===== config.mk =====
export PLATFORM = asap7
export DESIGN_NAME = queue_arbiter
export DESIGN_NICKNAME = d
export VERILOG_FILES = /design/src/rtl/queue_arbiter.sv
export SDC_FILE = /design/constraint.sdc
export NUM_CORES = 1
export LEC_CHECK = 0
export BUFFER_PORTS_ARGS = -buffer_cell BUFx2_ASAP7_75t_R
export CAP_MARGIN = 40
export CORE_UTILIZATION = 41
export CORNER = BC
export CTS_CLUSTER_DIAMETER = 40
export DETAILED_ROUTE_END_ITERATION = 12
export PLACE_DENSITY_LB_ADDON = 0.1
export SKIP_LAST_GASP = 1
export SLEW_MARGIN = 20
export SYNTH_ARGS = -nofsm -noshare
export SYNTH_HDL_FRONTEND = slang
export SYNTH_SLANG_ARGS = --single-unit

===== constraint.sdc =====
# times in ps, capacitances in fF
create_clock -name clk -period 170 [get_ports clk]
set_input_delay 17 -clock clk [delete_from_list [all_inputs] [get_ports clk]]
set_output_delay 17 -clock clk [all_outputs]
set_load 5 [all_outputs]

===== src/rtl/queue_arbiter.sv =====
//------------------------------------------------------------------------------
// queue_arbiter : two-producer / one-consumer front end for an external queue.
// Revision 1.0 - initial release
//------------------------------------------------------------------------------
`default_nettype none

module queue_arbiter #(
  parameter int WIDTH = 4,
  parameter int DEPTH = 4
) (
  input  logic                             clk,
  input  logic                             nrst,
  input  logic                             req0,
  input  logic                             req1,
  input  logic [WIDTH-1:0]                 din0,
  input  logic [WIDTH-1:0]                 din1,
  output logic                             gnt0,
  output logic                             gnt1,
  input  logic                             rd_req,
  output logic                             rd_gnt,
  output logic                             rd_valid,
  output logic [WIDTH-1:0]                 rd_data,
  output logic                             q_enq,
  output logic                             q_deq,
  output logic [WIDTH-1:0]                 q_din,
  input  logic [WIDTH-1:0]                 q_dout,
  output logic [$clog2(DEPTH+1)-1:0]       count,
  output logic                             full,
  output logic                             empty
);

  localparam int CW = $clog2(DEPTH+1);
  localparam logic [CW-1:0] c_DEPTH = CW'(DEPTH);

  typedef enum logic {
    OP_DEQ = 1'b0,
    OP_ENQ = 1'b1
  } op_e;

  logic [CW-1:0] r_count;
  logic          r_prio;     // 0: producer 0 wins a tie, 1: producer 1 wins
  op_e           r_last_op;
  logic          r_rd_valid;

  logic w_full;
  logic w_empty;
  logic w_enq_elig;
  logic w_deq_elig;
  logic w_do_enq;
  logic w_do_deq;
  logic w_gnt0;
  logic w_gnt1;

  assign w_full     = (r_count == c_DEPTH);
  assign w_empty    = (r_count == '0);
  assign w_enq_elig = (req0 | req1) & ~w_full;
  assign w_deq_elig = rd_req & ~w_empty;

  // On contention the operation type alternates against the last one issued.
  assign w_do_enq = nrst & w_enq_elig & (~w_deq_elig | (r_last_op == OP_DEQ));
  assign w_do_deq = nrst & w_deq_elig & (~w_enq_elig | (r_last_op == OP_ENQ));

  assign w_gnt0 = w_do_enq & req0 & (~req1 | ~r_prio);
  assign w_gnt1 = w_do_enq & req1 & (~req0 |  r_prio);

  assign gnt0     = w_gnt0;
  assign gnt1     = w_gnt1;
  assign rd_gnt   = w_do_deq;
  assign q_enq    = w_gnt0 | w_gnt1;
  assign q_deq    = w_do_deq;
  assign q_din    = w_gnt1 ? din1 : din0;
  assign rd_valid = r_rd_valid;
  assign rd_data  = r_rd_valid ? q_dout : '0;
  assign count    = r_count;
  assign full     = w_full;
  assign empty    = w_empty;

  always_ff @(posedge clk or negedge nrst) begin
    if (!nrst) begin
      r_count    <= '0;
      r_prio     <= 1'b0;
      r_last_op  <= OP_DEQ;
      r_rd_valid <= 1'b0;
    end else begin
      r_rd_valid <= w_do_deq;
      if (w_do_enq) begin
        r_count   <= r_count + 1'b1;
        r_last_op <= OP_ENQ;
      end else if (w_do_deq) begin
        r_count   <= r_count - 1'b1;
        r_last_op <= OP_DEQ;
      end
      if (w_gnt0) begin
        r_prio <= 1'b1;
      end else if (w_gnt1) begin
        r_prio <= 1'b0;
      end
    end
  end

endmodule

`default_nettype wire


==> impl_metrics.py, run 1 <==
metrics = {
    "run_status": {
        "status": "finished with violations",
        "violations": "setup timing",
    },
    "final_layout": {
        "layout-drive-gt1-share": 0.712,
        "antenna_cells": 0,
        "nNetsFinal": 144,
        "syn2layout_area_growth_pct": 71.3,
    },
    "sta": {
        "grt_setup_unrepaired": "yes",
        "period_share": 1.20,
        "tightestPinTransition_ps": 34.4,
        "max_freq_ghz": 4.88,
        "relSlewSlack": 0.892,
        "fin_ws_ps": -34.8,
        "finalCriticalPeriod_ps": 205,
        "finalHoldViolCount": 0,
        "skew_ps": 1.48,
        "setup-violations-final": 11,
        "hold_ws_ps": 8.17,
        "slew_violations": 0,
    },
    "clock_network": {
        "cts_num_sinks": 6,
        "cts_tree": "done",
        "clk_pin_slew_ps": 11,
        "ctsRootBufferMaster": "BUFx2",
        "clockBufferDepth": 2,
        "insertion_delay_ps": 27,
        "htree_levels": 1,
        "cts-buffers-inserted": 3,
    },
    "worst_setup_path": {
        "crit_fanout": 5,
        "cp_data_arrival_time_ps": 188,
        "crit_buf_inv": 2,
        "critPathMaxStageDelay_ps": 52,
        "crit_type": "register to output port",
        "endpoint_kind": "output port",
        "critPathTopFamily": "simple AND/OR/NAND/NOR gates",
        "start_kind": "register",
        "crit_chain": "AND2x4, NAND2x2, INVx4, OR4x2, AO21x2, BUFx3",
        "crit_slowest_cell": "DFFASRHQNx1",
        "required_ps": 153,
    },
    "grt": {
        "grt-ovfl-total": 0,
        "grt_pass1_wl_um": 342,
        "grtUsageTotal": 0.0621,
        "grt_max_degree": 8,
        "grt_pass1_vias": 868,
    },
    "hold_path": {
        "worstHoldPathType": "input port to asynchronous set/reset pin",
    },
    "synthesis": {
        "synth_area_um2": 8.49,
        "synth.area.top_cells": "DFFASRHQNx1 (27%), OA31x2 (7.7%), INVx1 (5.7%)",
        "synth_ff_type": "DFFASRHQNx1",
        "ys_seq_elements": 6,
        "yosysTopAreaCellShare": 0.268,
        "yosys_warnings": 1,
        "synth_area_per_cell_um2": 0.131,
        "synthDistinctLibCells": 29,
        "ys_seq_area_frac": 0.268,
        "syn-instance-count": 65,
        "synth_top_area_cell": "DFFASRHQNx1",
        "yosysMostFrequentCell": "INVx1",
        "synthArstFlopShare": 1.00,
        "synthTopCellsByCount": "INVx1 (11), DFFASRHQNx1 (6), AND2x2 (5)",
    },
    "place": {
        "portBuffers": 35,
        "place_congestion": 0.533,
        "dp_slack_ps": -12.4,
        "hpwl_um": 173,
    },
    "drt": {
        "avgViaCountPerCell": 5.08,
        "wl_m3_um": 96,
        "drcViolationCount": 0,
        "wl_per_cell_um": 1.27,
        "drt-m2-wl_um": 73,
        "num_vias": 798,
        "finalWirelength_um": 199,
        "ant_nets": 0,
        "firstDrtPassIters": 2,
        "drtIter0Drc": 5,
        "m4_length_um": 18,
    },
    "power_and_ir_drop": {
        "total_leakage_power_uw": 0.00888,
        "total_power_uw": 648,
        "p_per_area_nw_per_um2": 44600,
        "irDropWorstVdd_v": 0.0157,
    },
    "floorplanning": {
        "core_um2": 19.4,
        "dieArea_um2": 42.9,
        "num_io_pins": 36,
        "start_util": 0.438,
        "die_height_um": 6.55,
        "placementRows": 16,
        "die_w_um": 6.55,
    },
    "flow_run": {
        "maxCapViolCount": 0,
    },
}
-- flip-flops by register name (all words and copies together) (netlist names) --
name	flops
count	3
rd_valid	1
r_last_op	1
r_prio	1
-- logic make-up after synthesis --
kind of cell	after synthesis	share of synthesized area
AOI/OAI and AO/OA	18	0.277
other	1	0.00515
buffers and inverters	18	0.155
DFF	6	0.268
xor gates and xnor gates	3	0.0584
and+or+nand+nor	19	0.237
-- worst paths after layout --
check / startpoint / to / slack [ps] / cells after the start
max in group asynchronous: nrst / rd_valid$_DFF_PN0_ / 144 / 3
min in group clk: rd_req / r_last_op$_DFFE_PN0P_ / 26 / 4
max reg2reg: count[1]$_DFFE_PN0P_ / count[1]$_DFFE_PN0P_ / -2 / 7
min: nrst / r_prio$_DFFE_PN0P_ / 8 / 3
min reg2reg: r_last_op$_DFFE_PN0P_ / r_last_op$_DFFE_PN0P_ / 55 / 2
max: count[0]$_DFFE_PN0P_ / q_din[1] / -35 / 6
-- area by class of cell --
class	instances	area, um^2
Fill cell	121	4.83
Multi-Input combinational cell	40	4.99
Clock buffer	3	0.219
Inverter	13	0.744
Timing Repair Buffer	57	5.12
Tap cell	32	0.933
Tie cell	6	0.262
Sequential cell	6	2.27
-- per-layer routing --
metal / vias up / share of wire / global-route usage
M5: 0 / 0.060 / 0.0277
M7: - / 0 / 0
M6: 0 / 0 / 0
M4: 20 / 0.090 / 0.0290
M3: 50 / 0.48 / 0.127
M1: 326 / - / -
M2: 402 / 0.37 / 0.118
-- what timing repair did --
| action | CTS | global route |
|---|---|---|
| pin swaps | 7 | 5 |
| setup buffers | 4 | 3 |
| resized for setup | 27 | 1 |
| setup endpoints to repair | 10 | 12 |
| endpoints found under the hold margin | 1 | 0 |
| hold buffers | 2 | 0 |
-- worst register-to-register path, stage by stage, from the launching register on --
cell and delay (ps):
DFFASRHQNx1 50, BUFx3 21, BUFx6f 13, NAND3x2 8
BUFx3 14, BUFx6f 12, AO32x1 19, XNOR2x2 22
-- placed cells by master (no fill, tap or decap), types with 2 or more instances in the layout --
master	netlist	final
AND4x2	4	4
INVx1	11	10
BUFx6f	3	9
BUFx3	1	21
OAI21x1	2	2
BUFx2	1	30
AO21x1	3	3
TIEHIx1	1	6
OA21x2	2	2
OA31x2	3	3
AND2x2	5	5
AO21x2	4	4
DFFASRHQNx1	6	6
XNOR2x2	2	2
NAND2x1	3	3
-- metrics by stage --
| step | cell area (um^2) | utilization | TNS [ps] | instances |
|---|---|---|---|---|
| floorplan | 8.70 | - | -38.7 | 70 |
| global placement | 12.8 | 0.662 | -42.2 | 146 |
| detailed placement | 12.8 | 0.662 | -52.5 | 146 |
| CTS | 14.3 | 0.739 | -244 | 155 |
| global route | 14.5 | 0.751 | -303 | 157 |
| finish | 14.5 | 0.751 | -252 | 157 |
-- where the power goes --
part / internal (uW) / switching, uW / total (uW)
Clock: 23.5 / 20.7 / 44.3
Sequential: 90.2 / 24.0 / 114
Combinational: 254 / 236 / 490
(Power assumes the default switching activity.)
==> run 2: changes to the inputs <==
CORE_UTILIZATION = 25   (was 41)
==> run 2 against run 1 <==
- the flow still finishes with violations (setup timing)
- via count up 1.0%
- non-clock buffer count unchanged
- core utilization down 30 points
- die area grew 43%
- cell area increased by 0.70%
- critical path type unchanged
==> impl_metrics.py, run 2 (synthesis results as in run 1) <==
metrics = {
    "sta": {
        "finalHoldViolCount": 0,
        "slew_violations": 0,
        "hold_ws_ps": 9.12,
        "setup-violations-final": 12,
        "setup_tns_ps": -248,
        "max_freq_ghz": 4.95,
        "relSlewSlack": 0.907,
        "tightestPinTransition_ps": 29.6,
        "finalCriticalPeriod_ps": 202,
        "fin_ws_ps": -32.2,
        "grt_setup_unrepaired": "yes",
        "period_share": 1.19,
        "skew_ps": 1.78,
    },
    "power_and_ir_drop": {
        "netSwitchingFraction": 0.433,
        "p_per_area_nw_per_um2": 42900,
        "p_clk_frac": 0.070,
        "switchingPower_uw": 272,
        "irDropWorstVdd_v": 0.0207,
        "p_int_uw": 356,
        "total_leakage_power_uw": 0.00865,
        "p_comb_frac": 0.752,
        "total_power_uw": 628,
        "p_seq_frac": 0.177,
    },
    "clock_network": {
        "ctsRootBufferMaster": "BUFx2",
        "clk_pin_slew_ps": 11,
        "htree_levels": 1,
        "cts_num_sinks": 6,
        "clockBufferDepth": 2,
        "cts-buffers-inserted": 3,
        "cts_tree": "done",
        "insertion_delay_ps": 27,
    },
    "floorplanning": {
        "core_um2": 32.8,
        "num_io_pins": 36,
        "die_height_um": 7.83,
        "placementRows": 21,
        "dieArea_um2": 61.2,
        "start_util": 0.259,
        "die_w_um": 7.83,
    },
    "drt": {
        "finalWirelength_um": 223,
        "wl_per_cell_um": 1.34,
        "ant_nets": 0,
        "num_vias": 806,
        "avgViaCountPerCell": 4.83,
        "drcViolationCount": 0,
        "firstDrtPassIters": 2,
        "drtIter0Drc": 7,
    },
    "final_layout": {
        "nNetsFinal": 144,
        "antenna_cells": 0,
        "utilization": 0.447,
        "largest_register_ffs": 3,
        "multi_input_area_um2": 4.91,
        "regArea_um2": 2.27,
        "final_common_cell": "BUFx2",
        "syn2layout_area_growth_pct": 72.5,
        "fillCellCount": 191,
        "layout_common_cells": "BUFx2 (30), BUFx3 (22), INVx1 (11)",
        "layout-drive-gt1-share": 0.704,
    },
    "run_status": {
        "violations": "setup timing",
        "status": "finished with violations",
    },
    "place": {
        "place_congestion": 0.479,
        "portBuffers": 35,
        "dp_slack_ps": -9.43,
        "hpwl_um": 183,
    },
    "worst_setup_path": {
        "start_kind": "register",
        "crit_type": "register to output port",
        "worstReg2RegEnd": "count[1]$_DFFE_PN0P_",
        "crit_fanout": 7,
        "regToRegSetupSlack_ps": -10,
        "required_ps": 153,
        "cp_data_arrival_time_ps": 185,
        "rr_worst_depth": 6,
        "endpoint_kind": "output port",
        "r2r_start": "count[1]$_DFFE_PN0P_",
    },
    "grt": {
        "grt_pass1_wl_um": 348,
        "grt_pass1_vias": 826,
        "grt_max_degree": 8,
        "grt-ovfl-total": 0,
        "grtUsageTotal": 0.0472,
    },
    "flow_run": {
        "maxCapViolCount": 0,
    },
    "hold_path": {
        "worstHoldPathType": "input port to asynchronous set/reset pin",
    },
}
[run 2: area by class of cell]
class / count / area share
Sequential cell: 6 / 0.155
Tie cell: 6 / 0.0179
Clock buffer: 3 / 0.0149
Multi-Input combinational cell: 40 / 0.336
Timing Repair Buffer: 57 / 0.344
Tap cell: 42 / 0.0837
Inverter: 13 / 0.0488
[run 2: how the worst max path moves through the flow]
stage                                     from       end  slack [ps]
after global placement    count[1]$_DFFE_PN0P_  q_din[0]          -8
after global routing      count[1]$_DFFE_PN0P_  q_din[0]         -37
after detailed placement  count[1]$_DFFE_PN0P_  q_din[0]          -9
after floorplan           count[1]$_DFFE_PN0P_  q_din[0]          -8
final                     count[1]$_DFFE_PN0P_  q_din[0]         -32
after CTS                 count[0]$_DFFE_PN0P_  q_din[0]         -32
[run 2: per-layer routing]
metal  GRT usage  wire [um]  vias to the layer above
M2        0.0973         84                      414
M5        0.0324         18                        0
M4        0.0250         28                       18
M3        0.0814         92                       47
M6             0          0                        0
M7             0          0                        -
M1             -          -                      327
[run 2: worst max-delay path, cell delays in order, from the launching register on]
cell and delay [ps]:
DFFASRHQNx1 49, AND2x4 22, NAND2x2 11, BUFx3 20
AND4x2 26, AO21x2 12, BUFx3 16
[run 2: stage by stage]
stage               instances  instance area [um^2]
floorplan                  70                  8.70
global placement          156                  13.2
detailed placement        156                  13.2
CTS                       165                  14.4
global route              167                  14.6
finish                    167                  14.6
[run 2: what timing repair did]
action                     4_1_cts  5_1_grt
cloned                           0        0
hold endpoints to repair         1        0
setup endpoints to repair       10       12
hold buffers                     2        0
pin swaps                        7        2
setup buffers                    5        2
gates resized for setup         21        1
[run 2: power by group through the flow]
stage / Clock, uW / Combinational [uW] / Sequential (uW)
after CTS: 45.0 / 464 / 111
after detailed placement: 0 / 404 / 122
final: 44.1 / 473 / 111
after global placement: 0 / 406 / 122
after global routing: 46.9 / 489 / 113
after floorplan: 0 / 293 / 119
